## config.mk

```make
export PLATFORM = ihp-sg13g2
export DESIGN_NAME = alu_seq
export DESIGN_NICKNAME = d
export VERILOG_FILES = /design/src/rtl/alu_seq.sv
export SDC_FILE = /design/constraint.sdc
export NUM_CORES = 1
export LEC_CHECK = 0
export BUFFER_PORTS_ARGS = -buffer_cell sg13g2_buf_4
export CORE_MARGIN = 25
export CORE_UTILIZATION = 25
export CTS_CLUSTER_SIZE = 4
export DETAILED_ROUTE_END_ITERATION = 8
export SLEW_MARGIN = 15
export SYNTH_ARGS = -nofsm -noshare
export SYNTH_HDL_FRONTEND = slang
export SYNTH_SLANG_ARGS = --single-unit
```

## constraint.sdc

```tcl
create_clock -name Clk -period 9.6 [get_ports Clk]
set_clock_uncertainty 0.2 [all_clocks]
set_input_delay 1.92 -clock Clk [delete_from_list [all_inputs] [get_ports Clk]]
set_output_delay 1.92 -clock Clk [all_outputs]
set_load 0.02 [all_outputs]
```

## src/rtl/alu_seq.sv

```systemverilog
`default_nettype none
// ============================================================================
// alu_seq : WIDTH-bit ALU with Start/Busy/Done handshake and iterative MUL/DIV
// Revision : 1.0
// ============================================================================

module alu_seq #(
    parameter int WIDTH = 32
) (
    input  logic             Clk,
    input  logic             Reset,
    input  logic             Start,
    input  logic [WIDTH-1:0] A,
    input  logic [WIDTH-1:0] B,
    input  logic [3:0]       Op,
    output logic [WIDTH-1:0] Out,
    output logic             Zero,
    output logic             Carry,
    output logic             Overflow,
    output logic             Err,
    output logic             Busy,
    output logic             Done
);
    localparam int             SHW       = $clog2(WIDTH);
    localparam logic [SHW-1:0] LAST_ITER = SHW'(WIDTH - 1);

    localparam logic [3:0] OP_AND  = 4'd0;
    localparam logic [3:0] OP_OR   = 4'd1;
    localparam logic [3:0] OP_ADD  = 4'd2;
    localparam logic [3:0] OP_SUB  = 4'd3;
    localparam logic [3:0] OP_XOR  = 4'd4;
    localparam logic [3:0] OP_NOR  = 4'd5;
    localparam logic [3:0] OP_SLT  = 4'd6;
    localparam logic [3:0] OP_SLL  = 4'd7;
    localparam logic [3:0] OP_SRL  = 4'd8;
    localparam logic [3:0] OP_SRA  = 4'd9;
    localparam logic [3:0] OP_MUL  = 4'd10;
    localparam logic [3:0] OP_DIVU = 4'd11;
    localparam logic [3:0] OP_REMU = 4'd12;

    typedef enum logic [1:0] {
        S_IDLE = 2'd0,
        S_RUN  = 2'd1,
        S_DONE = 2'd2
    } state_t;

    state_t           state_q, state_d;
    logic [SHW-1:0]   cnt_q, cnt_d;
    logic [3:0]       op_q, op_d;
    logic [WIDTH-1:0] acc_q, acc_d;
    logic [WIDTH-1:0] x_q, x_d;
    logic [WIDTH-1:0] y_q, y_d;
    logic             divz_q, divz_d;
    logic [WIDTH-1:0] out_q, out_d;
    logic             zero_q, zero_d;
    logic             carry_q, carry_d;
    logic             ovf_q, ovf_d;
    logic             err_q, err_d;
    logic             done_q, done_d;

    // Single-cycle datapath
    logic [WIDTH:0]   w_add, w_sub;
    logic             w_bneg_msb;
    logic [SHW-1:0]   w_shamt;
    logic             w_is_multi;
    logic [WIDTH-1:0] w_sc_out;
    logic             w_sc_carry, w_sc_ovf, w_sc_err;

    assign w_add   = {1'b0, A} + {1'b0, B};
    assign w_sub   = {1'b0, A} + {1'b0, ~B} + {{WIDTH{1'b0}}, 1'b1};
    // MSB of ~B+1: flips B's MSB unless the low bits are all zero
    assign w_bneg_msb = (B[WIDTH-2:0] == '0) ? B[WIDTH-1] : ~B[WIDTH-1];
    assign w_shamt    = B[SHW-1:0];
    assign w_is_multi = (Op == OP_MUL) || (Op == OP_DIVU) || (Op == OP_REMU);

    always_comb begin
        w_sc_out   = '0;
        w_sc_carry = 1'b0;
        w_sc_ovf   = 1'b0;
        w_sc_err   = 1'b0;
        case (Op)
            OP_AND: w_sc_out = A & B;
            OP_OR:  w_sc_out = A | B;
            OP_ADD: begin
                w_sc_out   = w_add[WIDTH-1:0];
                w_sc_carry = w_add[WIDTH];
                w_sc_ovf   = (A[WIDTH-1] == B[WIDTH-1]) && (w_add[WIDTH-1] != A[WIDTH-1]);
            end
            OP_SUB: begin
                w_sc_out   = w_sub[WIDTH-1:0];
                w_sc_carry = w_sub[WIDTH];
                w_sc_ovf   = (A[WIDTH-1] == w_bneg_msb) && (w_sub[WIDTH-1] != A[WIDTH-1]);
            end
            OP_XOR: w_sc_out = A ^ B;
            OP_NOR: w_sc_out = ~(A | B);
            OP_SLT: w_sc_out = {{(WIDTH-1){1'b0}}, ($signed(A) < $signed(B))};
            OP_SLL: w_sc_out = A << w_shamt;
            OP_SRL: w_sc_out = A >> w_shamt;
            OP_SRA: w_sc_out = $unsigned($signed(A) >>> w_shamt);
            OP_MUL, OP_DIVU, OP_REMU: w_sc_out = '0;
            default: w_sc_err = 1'b1;
        endcase
    end

    // Iteration datapath: acc = product / partial remainder,
    // x = shifted multiplicand / dividend-then-quotient, y = multiplier / divisor
    logic [WIDTH-1:0] w_mul_acc;
    logic [WIDTH:0]   w_div_sh, w_div_diff;
    logic             w_div_ge;
    logic [WIDTH-1:0] w_rem_nxt, w_quo_nxt, w_seq_res;

    assign w_mul_acc  = acc_q + (y_q[0] ? x_q : '0);
    assign w_div_sh   = {acc_q, x_q[WIDTH-1]};
    assign w_div_diff = w_div_sh - {1'b0, y_q};
    // A zero divisor always "fits": quotient becomes all-ones, remainder collects A
    assign w_div_ge   = divz_q || !w_div_diff[WIDTH];
    assign w_rem_nxt  = w_div_ge ? w_div_diff[WIDTH-1:0] : w_div_sh[WIDTH-1:0];
    assign w_quo_nxt  = {x_q[WIDTH-2:0], w_div_ge};
    assign w_seq_res  = (op_q == OP_MUL)  ? w_mul_acc :
                        (op_q == OP_DIVU) ? w_quo_nxt : w_rem_nxt;

    always_comb begin
        state_d = state_q;
        cnt_d   = cnt_q;
        op_d    = op_q;
        acc_d   = acc_q;
        x_d     = x_q;
        y_d     = y_q;
        divz_d  = divz_q;
        out_d   = out_q;
        zero_d  = zero_q;
        carry_d = carry_q;
        ovf_d   = ovf_q;
        err_d   = err_q;
        done_d  = 1'b0;
        case (state_q)
            S_IDLE, S_DONE: begin
                state_d = S_IDLE;
                if (Start) begin
                    if (w_is_multi) begin
                        op_d    = Op;
                        acc_d   = '0;
                        x_d     = A;
                        y_d     = B;
                        divz_d  = (B == '0);
                        cnt_d   = '0;
                        state_d = S_RUN;
                    end else begin
                        out_d   = w_sc_out;
                        zero_d  = (w_sc_out == '0);
                        carry_d = w_sc_carry;
                        ovf_d   = w_sc_ovf;
                        err_d   = w_sc_err;
                        done_d  = 1'b1;
                    end
                end
            end
            S_RUN: begin
                cnt_d = cnt_q + SHW'(1);
                if (op_q == OP_MUL) begin
                    acc_d = w_mul_acc;
                    x_d   = x_q << 1;
                    y_d   = y_q >> 1;
                end else begin
                    acc_d = w_rem_nxt;
                    x_d   = w_quo_nxt;
                end
                if (cnt_q == LAST_ITER) begin
                    out_d   = w_seq_res;
                    zero_d  = (w_seq_res == '0);
                    carry_d = 1'b0;
                    ovf_d   = 1'b0;
                    err_d   = (op_q != OP_MUL) && divz_q;
                    done_d  = 1'b1;
                    state_d = S_DONE;
                end
            end
            default: state_d = S_IDLE;
        endcase
    end

    always_ff @(posedge Clk or negedge Reset) begin
        if (!Reset) begin
            state_q <= S_IDLE;
            cnt_q   <= '0;
            op_q    <= '0;
            acc_q   <= '0;
            x_q     <= '0;
            y_q     <= '0;
            divz_q  <= 1'b0;
            out_q   <= '0;
            zero_q  <= 1'b1;
            carry_q <= 1'b0;
            ovf_q   <= 1'b0;
            err_q   <= 1'b0;
            done_q  <= 1'b0;
        end else begin
            state_q <= state_d;
            cnt_q   <= cnt_d;
            op_q    <= op_d;
            acc_q   <= acc_d;
            x_q     <= x_d;
            y_q     <= y_d;
            divz_q  <= divz_d;
            out_q   <= out_d;
            zero_q  <= zero_d;
            carry_q <= carry_d;
            ovf_q   <= ovf_d;
            err_q   <= err_d;
            done_q  <= done_d;
        end
    end

    assign Out      = out_q;
    assign Zero     = zero_q;
    assign Carry    = carry_q;
    assign Overflow = ovf_q;
    assign Err      = err_q;
    assign Busy     = (state_q == S_RUN);
    assign Done     = done_q;

endmodule

`default_nettype wire

```

## ihp-sg13g2_excerpts/config.mk

```make
# Excerpt of ihp-sg13g2/config.mk
# A value set with ?= is a default, which the design's own settings replace.
export DONT_USE_CELLS += \
sg13g2_lgcp_1 \
sg13g2_sighold \
sg13g2_slgcp_1 \
sg13g2_dfrbp_2
export CORE_MARGIN ?= 17.5
export PLACE_DENSITY ?= 0.65
export MIN_ROUTING_LAYER    ?= Metal2
export MAX_ROUTING_LAYER    ?= Metal5
```

## ihp-sg13g2_excerpts/tech.lef

```lef
# Excerpt of ihp-sg13g2/lef/sg13g2_tech.lef
LAYER Metal1
  TYPE ROUTING ;
  DIRECTION HORIZONTAL ;
  PITCH 0.42 ;
  WIDTH 0.16 ;
END Metal1
LAYER Metal2
  TYPE ROUTING ;
  DIRECTION VERTICAL ;
  PITCH 0.48 ;
  WIDTH 0.20 ;
END Metal2
LAYER Metal3
  TYPE ROUTING ;
  DIRECTION HORIZONTAL ;
  PITCH 0.42 ;
  WIDTH 0.20 ;
END Metal3
LAYER Metal4
  TYPE ROUTING ;
  DIRECTION VERTICAL ;
  PITCH 0.48 ;
  WIDTH 0.20 ;
END Metal4
LAYER Metal5
  TYPE ROUTING ;
  DIRECTION HORIZONTAL ;
  PITCH 0.42 ;
  WIDTH 0.20 ;
END Metal5
# Excerpt of ihp-sg13g2/lef/sg13g2_stdcell.lef
SITE CoreSite
  CLASS CORE ;
  SIZE 0.48 BY 3.78 ;
END CoreSite
```

## ihp-sg13g2_excerpts/setRC.tcl

```tcl
# Excerpt of ihp-sg13g2/setRC.tcl
# Resistance in kohm and capacitance in pF, per um of wire. Final timing uses extracted values instead.
set_layer_rc -layer Metal2 -resistance 2.53519E-03 -capacitance 1.69121E-04
set_layer_rc -layer Metal3 -resistance 1.54329E-03 -capacitance 1.82832E-04
set_layer_rc -layer Metal4 -resistance 6.31424E-04 -capacitance 1.66454E-04
set_layer_rc -layer Metal5 -resistance 6.84051E-04 -capacitance 8.57431E-05
set_wire_rc -signal -resistance 2.07259E-03 -capacitance 1.73072E-04
set_wire_rc -clock -resistance 2.48603E-03 -capacitance 1.44812E-04
```

## ihp-sg13g2_excerpts/cells.lib

```liberty
/* Parts of the Liberty data used for synthesis and timing (excerpt, values as in the source).
   Cells: for some kinds of gate, the type with the most total area after synthesis. It also covers
   part of the worst setup path after layout. Some of that path's arcs have their delay table, with
   only the index points near the path's slews and loads. Of an arc's conditions, only those that
   set its delay on the path are kept. Further tables are examples, with their first few index
   points only. Everything else is left out. */
/* ihp-sg13g2/lib/sg13g2_stdcell_typ_1p20V_25C.lib */
library (sg13g2_stdcell_typ_1p20V_25C) {
  delay_model : table_lookup;
  capacitive_load_unit (1,pf);
  leakage_power_unit : "1pW";
  time_unit : "1ns";
  voltage_unit : "1V";
  input_threshold_pct_fall : 50;
  input_threshold_pct_rise : 50;
  nom_temperature : 25;
  nom_voltage : 1.2;
  output_threshold_pct_fall : 50;
  output_threshold_pct_rise : 50;
  slew_lower_threshold_pct_fall : 20;
  slew_lower_threshold_pct_rise : 20;
  slew_upper_threshold_pct_fall : 80;
  slew_upper_threshold_pct_rise : 80;
  operating_conditions (sg13g2_stdcell_typ_1p20V_25C) {
    process : 1;
    temperature : 25;
    voltage : 1.2;
  }
  lu_table_template (TIMING_DELAY_7x7ds1) {
    variable_1 : input_net_transition;
    variable_2 : total_output_net_capacitance;
  }
  power_lut_template (passive_POWER_7x1ds1) {
    variable_1 : input_transition_time;
  }
  cell (sg13g2_a221oi_1) {
    area : 14.5152;
    pin (Y) {
      direction : "output";
      function : "!((A1*A2)+(B1*B2)+C1)";
      timing () {
        related_pin : "B2";
        timing_sense : negative_unate;
        timing_type : combinational;
        when : "(A1 * !A2 * B1 * !C1)";
        cell_rise (TIMING_DELAY_7x7ds1) {
          index_1 ("0.0186, 0.0966, 0.174");
          index_2 ("0.039, 0.0648");
          values ( \
            "0.444153, 0.670791", \
            "0.475176, 0.70241", \
            "0.502094, 0.729024" \
          );
        }
      }
    }
    pin (A1) {
      direction : "input";
      capacitance : 0.00296655;
    }
    pin (A2) {
      direction : "input";
      capacitance : 0.00300247;
    }
    pin (B1) {
      direction : "input";
      capacitance : 0.00292453;
    }
    pin (B2) {
      direction : "input";
      capacitance : 0.00302059;
    }
    pin (C1) {
      direction : "input";
      capacitance : 0.0028559;
    }
  }
  cell (sg13g2_buf_1) {
    area : 7.2576;
    cell_leakage_power : 110.317;
    pin (X) {
      direction : "output";
      function : "A";
    }
    pin (A) {
      direction : "input";
      capacitance : 0.00226339;
    }
  }
  cell (sg13g2_buf_4) {
    area : 14.5152;
    pin (X) {
      direction : "output";
      function : "A";
      timing () {
        related_pin : "A";
        timing_sense : positive_unate;
        timing_type : combinational;
        cell_rise (TIMING_DELAY_7x7ds1) {
          index_1 ("0.0186, 0.0966");
          index_2 ("0.001, 0.0936, 0.156");
          values ( \
            "0.0708627, 0.146472, 0.190494", \
            "0.112562, 0.189354, 0.233147" \
          );
        }
      }
    }
    pin (A) {
      direction : "input";
      capacitance : 0.00370215;
    }
  }
  cell (sg13g2_dfrbpq_1) {
    area : 48.9888;
    cell_leakage_power : 510.516;
    pin (Q) {
      direction : "output";
      function : "IQ";
    }
    pin (CLK) {
      direction : "input";
      capacitance : 0.00276968;
      internal_power () {
        rise_power (passive_POWER_7x1ds1) {
          index_1 ("0.0186, 0.0966, 0.174");
          values ( \
            "0.0110468, 0.0106605, 0.0106869" \
          );
        }
      }
    }
    pin (D) {
      direction : "input";
      capacitance : 0.00141962;
    }
    pin (RESET_B) {
      direction : "input";
      capacitance : 0.00508666;
    }
    ff (IQ,IQN) {
      clear : "RESET_B'";
      clocked_on : "CLK";
      next_state : "D";
    }
  }
  cell (sg13g2_nand2_1) {
    area : 7.2576;
    cell_leakage_power : 81.2456;
    pin (Y) {
      direction : "output";
      function : "!(A*B)";
    }
    pin (A) {
      direction : "input";
      capacitance : 0.00288593;
    }
    pin (B) {
      direction : "input";
      capacitance : 0.00297812;
    }
  }
  cell (sg13g2_nor4_1) {
    area : 10.8864;
    pin (Y) {
      direction : "output";
      function : "!(A+B+C+D)";
      timing () {
        related_pin : "C";
        timing_sense : negative_unate;
        timing_type : combinational;
        cell_fall (TIMING_DELAY_7x7ds1) {
          index_1 ("0.3294, 0.6408");
          index_2 ("0.001, 0.0234");
          values ( \
            "0.0988753, 0.218884", \
            "0.128001, 0.298578" \
          );
        }
      }
    }
    pin (A) {
      direction : "input";
      capacitance : 0.00298675;
    }
    pin (B) {
      direction : "input";
      capacitance : 0.003003;
    }
    pin (C) {
      direction : "input";
      capacitance : 0.00297233;
    }
    pin (D) {
      direction : "input";
      capacitance : 0.00283259;
    }
  }
  cell (sg13g2_o21ai_1) {
    area : 9.072;
    cell_leakage_power : 126.64;
    pin (Y) {
      direction : "output";
      function : "!((A1+A2)*B1)";
    }
    pin (A1) {
      direction : "input";
      capacitance : 0.00337155;
    }
    pin (A2) {
      direction : "input";
      capacitance : 0.0033406;
    }
    pin (B1) {
      direction : "input";
      capacitance : 0.00320963;
    }
  }
  cell (sg13g2_or4_1) {
    area : 14.5152;
    pin (X) {
      direction : "output";
      function : "(A+B+C+D)";
      timing () {
        related_pin : "B";
        timing_sense : positive_unate;
        timing_type : combinational;
        cell_fall (TIMING_DELAY_7x7ds1) {
          index_1 ("0.0186, 0.0966");
          index_2 ("0.001, 0.0234, 0.039");
          values ( \
            "0.181325, 0.268258, 0.309495", \
            "0.207851, 0.294941, 0.336359" \
          );
        }
      }
    }
    pin (A) {
      direction : "input";
      capacitance : 0.00258785;
    }
    pin (B) {
      direction : "input";
      capacitance : 0.00249715;
    }
    pin (C) {
      direction : "input";
      capacitance : 0.00246439;
    }
    pin (D) {
      direction : "input";
      capacitance : 0.00238229;
    }
  }
}
```

Word-level counts from Yosys, hierarchy flattened
Cells that the tools add are included.
{"block": "classes", "n_addsub": 6, "magnitude_cmp": 1, "eq_ne": 27, "shifts": 3, "n_mux": 51, "n_bitwise": 6, "reduce_logical": 20}
{"operator": "$mux 32", "count": 15}
{"operator": "$pmux 32 s10", "count": 1}
{"operator": "$pmux 32 s2", "count": 4}
{"operator": "$logic_not 32->1", "count": 3}
{"operator": "$add 32x32->33", "count": 2}
{"operator": "$not 32->32", "count": 2}
{"operator": "$add 33x1->33 const B", "count": 1}
{"operator": "$sub 33x32->33", "count": 1}
{"operator": "$add 32x32->32", "count": 1}
{"operator": "$and 32x32->32", "count": 1}
{"operator": "$lt 32x32->1", "count": 1}
{"operator": "$or 32x32->32", "count": 1}
{"operator": "$shl 32x5->32", "count": 1}
{"operator": "$shr 32x5->32", "count": 1}
{"operator": "$sshr 32x5->32", "count": 1}
{"operator": "$xor 32x32->32", "count": 1}
{"operator": "$logic_not 31->1", "count": 1}
{"operator": "$eq 4x4->1 const B", "count": 7}
{"operator": "$mux 1", "count": 19}
{"operator": "$eq 4x3->1 const B", "count": 4}
{"operator": "$pmux 1 s2", "count": 7}
{"operator": "$reduce_or 13->1", "count": 1}
{"operator": "$mux 5", "count": 2}
{"operator": "$pmux 5 s2", "count": 1}
{"operator": "23 further kinds", "count": 35}
{"block": "word_totals", "reg_bits": 145, "wordCells": 127}

Longest topological paths before layout
{"block": "logic_depth", "word_depth": 9, "ltp_mapped": 23}

Worst setup path before layout
Ideal clock, no wire load.
{"block": "synth_path", "path_type": "input to register", "start": "input port B[0]", "end": "register zero_q, in the netlist Zero", "setup_time_ps": 136, "arrival_time_ps": 4274, "slack_ps": 4990, "stages": 18, "cell_sequence": "buf_8 buf_2 buf_2 buf_2 mux4_1 nor2_1 a21oi_1 mux2_1 a221oi_1 nand4_1 nor3_1 nand4_1 or4_1 or4_1 nor4_1 nand4_1 nor4_2 a221oi_1"}
{"block": "synth_via", "elab_chain_cells": 8, "elab_cells_between_ends": 17}
{"element": "start: declaration", "line_no": "14", "text": "input logic [WIDTH-1:0] B,"}
{"element": "$not 32->32", "line_no": "70", "text": "assign w_sub = {1'b0, A} + {1'b0, ~B} + {{WIDTH{1'b0}}, 1'b1};"}
{"element": "$add 32x32->33", "line_no": "70"}
{"element": "$add 33x1->33", "line_no": "70"}
{"element": "$pmux 32 s10 *", "line_no": "81", "text": "case (Op)"}
{"element": "$logic_not 32->1 *", "line_no": "150", "text": "zero_d = (w_sc_out == '0);"}
{"element": "$mux 1 *", "line_no": "140", "text": "if (w_is_multi) begin"}
{"element": "$mux 1 *", "line_no": "139", "text": "if (Start) begin"}
{"element": "$pmux 1 s2 *", "line_no": "136", "text": "case (state_q)"}
{"element": "end signal: assignment", "line_no": "206", "text": "zero_q <= zero_d;"}
{"element": "end: declaration", "line_no": "55", "text": "logic zero_q, zero_d;"}
Every way passes the cells marked *; elsewhere a longest branch is shown, timed or not. The select of a mux whose other input is x is not followed.
A chain may end at the register's enable or synchronous reset.

Worst setup path after layout
{"block": "layout_path", "start": "input port B[2]", "end": "register zero_q, in the netlist Zero"}
Same word-level chain as after synthesis.

Use of the excerpt's cells after synthesis
{"lib_cell": "dfrbpq_1", "count": 145, "area_um2": 7103.4}
{"lib_cell": "o21ai_1", "count": 482, "area_um2": 4372.7}
{"lib_cell": "nand2_1", "count": 395, "area_um2": 2866.8}
{"lib_cell": "buf_1", "count": 391, "area_um2": 2837.7}
{"lib_cell": "a221oi_1", "count": 107, "area_um2": 1553.1}
{"lib_cell": "nor4_1", "count": 57, "area_um2": 620.5}
{"lib_cell": "buf_4", "count": 22, "area_um2": 319.3}
{"lib_cell": "or4_1", "count": 18, "area_um2": 261.3}
{"lib_cell": "types not in the excerpt (28)", "count": 2042, "area_um2": 22039.4}
{"lib_cell": "total", "count": 3659, "area_um2": 41974.2}

Worst setup path after layout, arc by arc
Extracted parasitics: loads include the wires, and delays are computed at the effective capacitance, not at the whole load.
{"block": "layout_launch", "path_type": "input to register", "input_arrival_ns": 1.9200}
{"lib_cell": "buf_4", "arc": "A->X", "edge_in_out": "rise->rise", "input_wire_delay_ns": 0.0001, "in_slew_ns": 0.0001, "fanout": 4, "output_load_pF": 0.0200, "cell_delay_ns": 0.0763, "out_arrival_ns": 1.9964}
{"lib_cell": "buf_1", "arc": "A->X", "edge_in_out": "rise->rise", "input_wire_delay_ns": 0.0003, "in_slew_ns": 0.0353, "fanout": 8, "output_load_pF": 0.0340, "cell_delay_ns": 0.1516, "out_arrival_ns": 2.1482}
{"lib_cell": "buf_1", "arc": "A->X", "edge_in_out": "rise->rise", "input_wire_delay_ns": 0.0004, "in_slew_ns": 0.1440, "fanout": 8, "output_load_pF": 0.0363, "cell_delay_ns": 0.1983, "out_arrival_ns": 2.3469}
{"lib_cell": "nand2b_1", "arc": "B->Y", "edge_in_out": "rise->fall", "input_wire_delay_ns": 0.0006, "in_slew_ns": 0.1539, "fanout": 2, "output_load_pF": 0.0075, "cell_delay_ns": 0.1064, "out_arrival_ns": 2.4539}
{"lib_cell": "and3_1", "arc": "C->X", "edge_in_out": "fall->fall", "input_wire_delay_ns": 0.0000, "in_slew_ns": 0.0690, "fanout": 3, "output_load_pF": 0.0126, "cell_delay_ns": 0.1244, "out_arrival_ns": 2.5784}
{"lib_cell": "or4_1", "arc": "B->X", "edge_in_out": "fall->fall", "input_wire_delay_ns": 0.0001, "in_slew_ns": 0.0500, "fanout": 3, "output_load_pF": 0.0206, "cell_delay_ns": 0.2678, "out_arrival_ns": 2.8462}
{"lib_cell": "a221oi_1", "arc": "B2->Y", "edge_in_out": "fall->rise", "input_wire_delay_ns": 0.0005, "in_slew_ns": 0.1028, "fanout": 6, "output_load_pF": 0.0434, "cell_delay_ns": 0.5151, "out_arrival_ns": 3.3618}
{"lib_cell": "nor4_1", "arc": "C->Y", "edge_in_out": "rise->fall", "input_wire_delay_ns": 0.0017, "in_slew_ns": 0.5876, "fanout": 2, "output_load_pF": 0.0112, "cell_delay_ns": 0.1968, "out_arrival_ns": 3.5603}
{"lib_cell": "nor4_2", "arc": "C->Y", "edge_in_out": "fall->rise", "input_wire_delay_ns": 0.0001, "in_slew_ns": 0.1436, "fanout": 5, "output_load_pF": 0.0284, "cell_delay_ns": 0.2938, "out_arrival_ns": 3.8542}
{"lib_cell": "o21ai_1", "arc": "A1->Y", "edge_in_out": "rise->fall", "input_wire_delay_ns": 0.0005, "in_slew_ns": 0.2926, "fanout": 4, "output_load_pF": 0.0136, "cell_delay_ns": 0.1830, "out_arrival_ns": 4.0377}
{"lib_cell": "o21ai_1", "arc": "A2->Y", "edge_in_out": "fall->rise", "input_wire_delay_ns": 0.0001, "in_slew_ns": 0.1264, "fanout": 1, "output_load_pF": 0.0051, "cell_delay_ns": 0.1270, "out_arrival_ns": 4.1648}
{"lib_cell": "a221oi_1", "arc": "A1->Y", "edge_in_out": "rise->fall", "input_wire_delay_ns": 0.0000, "in_slew_ns": 0.0990, "fanout": 1, "output_load_pF": 0.0074, "cell_delay_ns": 0.1186, "out_arrival_ns": 4.2835}
{"lib_cell": "xor2_1", "arc": "B->X", "edge_in_out": "fall->fall", "input_wire_delay_ns": 0.0001, "in_slew_ns": 0.1026, "fanout": 1, "output_load_pF": 0.0050, "cell_delay_ns": 0.1250, "out_arrival_ns": 4.4086}
{"lib_cell": "a221oi_1", "arc": "A2->Y", "edge_in_out": "fall->rise", "input_wire_delay_ns": 0.0000, "in_slew_ns": 0.0734, "fanout": 2, "output_load_pF": 0.0290, "cell_delay_ns": 0.3894, "out_arrival_ns": 4.7980}
{"lib_cell": "and4_1", "arc": "A->X", "edge_in_out": "rise->rise", "input_wire_delay_ns": 0.0009, "in_slew_ns": 0.4138, "fanout": 1, "output_load_pF": 0.0049, "cell_delay_ns": 0.2352, "out_arrival_ns": 5.0341}
{"lib_cell": "nand4_1", "arc": "D->Y", "edge_in_out": "rise->fall", "input_wire_delay_ns": 0.0000, "in_slew_ns": 0.0552, "fanout": 1, "output_load_pF": 0.0064, "cell_delay_ns": 0.1381, "out_arrival_ns": 5.1723}
{"lib_cell": "nor4_2", "arc": "D->Y", "edge_in_out": "fall->rise", "input_wire_delay_ns": 0.0000, "in_slew_ns": 0.1172, "fanout": 1, "output_load_pF": 0.0038, "cell_delay_ns": 0.1082, "out_arrival_ns": 5.2805}
{"lib_cell": "a221oi_1", "arc": "C1->Y", "edge_in_out": "rise->fall", "input_wire_delay_ns": 0.0000, "in_slew_ns": 0.1124, "fanout": 1, "output_load_pF": 0.0024, "cell_delay_ns": 0.0580, "out_arrival_ns": 5.3385}
{"block": "layout_path_end", "arrival_time_ns": 5.3385, "required_time_ns": 9.5480, "slack_ns": 4.2095}

==> metrics.txt <==
max-slew violations 0; total negative slack 0 ns; Die Y approximately 460 um; gr usage total 8.00%; sequential fraction of the synthesis area 16.9%; setup violators final 0; Req. time, crit path roughly 9.6 ns; flops & latches, synth 145; total congestion overflow 0; Tapcells 0; initial antenna violation count 0; antenna diode count 0; DRT Pass-1 Iters 5; Unique masters post-synth 36; io pins 109; Max Fclk 0.186 GHz; WL per Instance 36.3 um; TritonCTS clock tree done; fill count 11,800; pins over their fanout limit 1; nets ~3,800; H-tree Lvls 5; Detailed Route Iter0 Violations 2,826; fin cells 3,728; number of maximum-capacitance violations 0; Clock Tree Root buf_16; Worst Path Arrival 5.34 ns; vias in the first global route ~26,000; total number of vias 28,100; Cells after DPL about 3,700; clock-pin slew on the worst setup and hold paths 0.02 ns; Min Clock Period, post-route 5.39 ns; yosys warns 1; Worst setup EP type register; Avg Inst Size Synth 11.5 um2; commonest non-fill, non-tap cell in the layout o21ai_1; area delta synth->final 6.14%; status finished, violations left; unrepaired setup endpoints after global routing false; Worst Path Max Fanout 8; Detailed Place HPWL 113 mm; first-pass GRT wire length 195 mm; Startpoint Class input port; worst vdd ir 7.91 mV; Post-Synthesis Cells 3,659; fin crit share 56.2%; Mapped Nets between 3,000 and 4,000; Die Wd ~460 um; total CTS buffers 49; die area 211,000 um2; Vias/cell 7.53; P per Cell Area about 130 nW/um2; Antenna Nets Post-Route 0; most frequent cells in the layout 482 x o21ai_1, 404 x buf_1, 395 x nand2_1; Final Wtd Congestion 0.611; Initial Utilization 25.1%; Tot Pwr 6.01 mW; synthesized cell area 42,000 um2; drt total wl 135 mm; post-CTS setup buffers 0; worst slew pin tran 0.588 ns; Post-CTS Hold Fix Bufs 0; CTS sink cnt 145; layout cell share with drive strength beyond 1 4.64%; Clock Latency Late Sink approximately 0.30 ns; Resized cells post-CTS 0; WS Path Type in2reg; core footprint 167,000 um2; final hold vios 0; Max Buffers Root-to-Sink 3; row count 108; P_leak a little under 8000 nW; Worst Hold Class reg2reg; IO Port Bufs 108; failing checks max-fanout violations; largest net degree at the start of global routing 17; Worst slew margin 76.6%; Remaining DRCs 0
==> Yosys cell counts <==
master    number  area share, %
o21ai_1      482             10
nand2_1      395            6.8
buf_1        391            6.8
nor2_1       295            5.1
a21oi_1      255            5.5
inv_1        151            2.0
a22oi_1      147            3.8
dfrbpq_1     145             17
mux2_1       133            5.7
nand3_1      118            2.6
xnor2_1      112            3.9
a221oi_1     107            3.7
nor3_1        93            2.0
nand2b_1      89            1.9
and2_1        88            1.9
xor2_1        82            2.8
buf_2         79            1.7
nor2b_1       71            1.5
a21o_1        70            2.1
nand4_1       65            1.7
nor4_1        57            1.5
or2_1         46           0.99
mux4_1        36            3.3
and4_1        23           0.80
buf_4         22           0.76
and3_1        21           0.64
nand3b_1      19           0.57
or3_1         18           0.54
or4_1         18           0.62
buf_8         15           0.84
nor2b_2        4           0.12
nor4_2         4           0.21
a21oi_2        3           0.10
nor3_2         3           0.12
inv_2          1          0.017
nor2_2         1          0.026
==> layout make-up <==
type / instances / area, um2 / share of cell area (%)
clock buffers: 49 / 2220 / 4.99
multi-input cells: 2855 / 29800 / 66.9
repair buffers: 512 / 4500 / 10.1
clock inverters: 15 / 81.6 / 0.183
inverters: 152 / 829 / 1.86
flip-flops and latches: 145 / 7100 / 15.9
==> stage by stage <==
| stage | worst slack, ns | utilization [%] | instance area (um2) | hold WS (ns) |
|---|---|---|---|---|
| 2_1_floorplan | 4.99 | - | 42000 | 0.0631 |
| 3_3_place_gp | 4.01 | 25.3 | 42300 | 0.0734 |
| 3_5_place_dp | 3.95 | 25.3 | 42300 | 0.0744 |
| 4_1_cts | 4.29 | 26.7 | 44600 | 0.0863 |
| 5_1_grt | 4.03 | 26.7 | 44600 | 0.0997 |
| 6_report | 4.21 | 26.7 | 44600 | 0.0824 |
==> report_power, final <==
part,internal [mW],total [mW],switching (mW)
Combinational,1.31,3.52,2.20
Sequential,1.23,1.46,0.231
Clock,0.743,1.03,0.281
Total,3.28,6.01,2.72
==> worst max-delay path, cell delays in order <==
cell      delay, ns
buf_4          0.08
buf_1          0.15
buf_1          0.20
nand2b_1       0.11
and3_1         0.12
or4_1          0.27
a221oi_1       0.52
nor4_1         0.20
nor4_2         0.29
o21ai_1        0.18
o21ai_1        0.13
a221oi_1       0.12
xor2_1         0.13
a221oi_1       0.39
and4_1         0.24
nand4_1        0.14
nor4_2         0.11
a221oi_1       0.06
==> cell families after synthesis <==
family | count (synthesis) | share of synthesized area [%]
compound gates | 1064 | 25.7
buf+inv | 659 | 12.0
mux | 169 | 9.02
xor+xnor | 194 | 6.71
simple gates | 1428 | 29.7
flops | 145 | 16.9
==> per-layer routing <==
| layer | vias to the layer above | global-route usage, % | wire length [um] |
|---|---|---|---|
| Metal5 | - | 0.0563 | 710 |
| Metal3 | 1701 | 12.8 | 60200 |
| Metal4 | 82 | 0.866 | 13500 |
| Metal2 | 13300 | 18.9 | 60700 |
| Metal1 | 13000 | - | - |
==> state kept, by name, indices dropped and copies added, names as in the netlist <==
name,count
Carry,1
acc_q,32
Out,32
cnt_q,5
Zero,1
state_q,2
divz_q,1
y_q,32
Done,1
x_q,32
op_q,4
Overflow,1
Err,1
==> final timing paths <==
kind	from	end	slack, ns	cells after the start
max	B[2]	Zero$_DFFE_PN1P_	4.21	18
min	Out[7]$_DFFE_PN0P_	Out[7]$_DFFE_PN0P_	0.08	2
max reg2reg	y_q[0]$_DFFE_PN0P_	Zero$_DFFE_PN1P_	5.02	18
min reg2reg	Out[7]$_DFFE_PN0P_	Out[7]$_DFFE_PN0P_	0.08	2
max in group asynchronous	Reset	y_q[26]$_DFFE_PN0P_	6.44	6
min in group asynchronous	Reset	x_q[10]$_DFFE_PN0P_	1.66	1
Power figures use the tool's default switching activity.
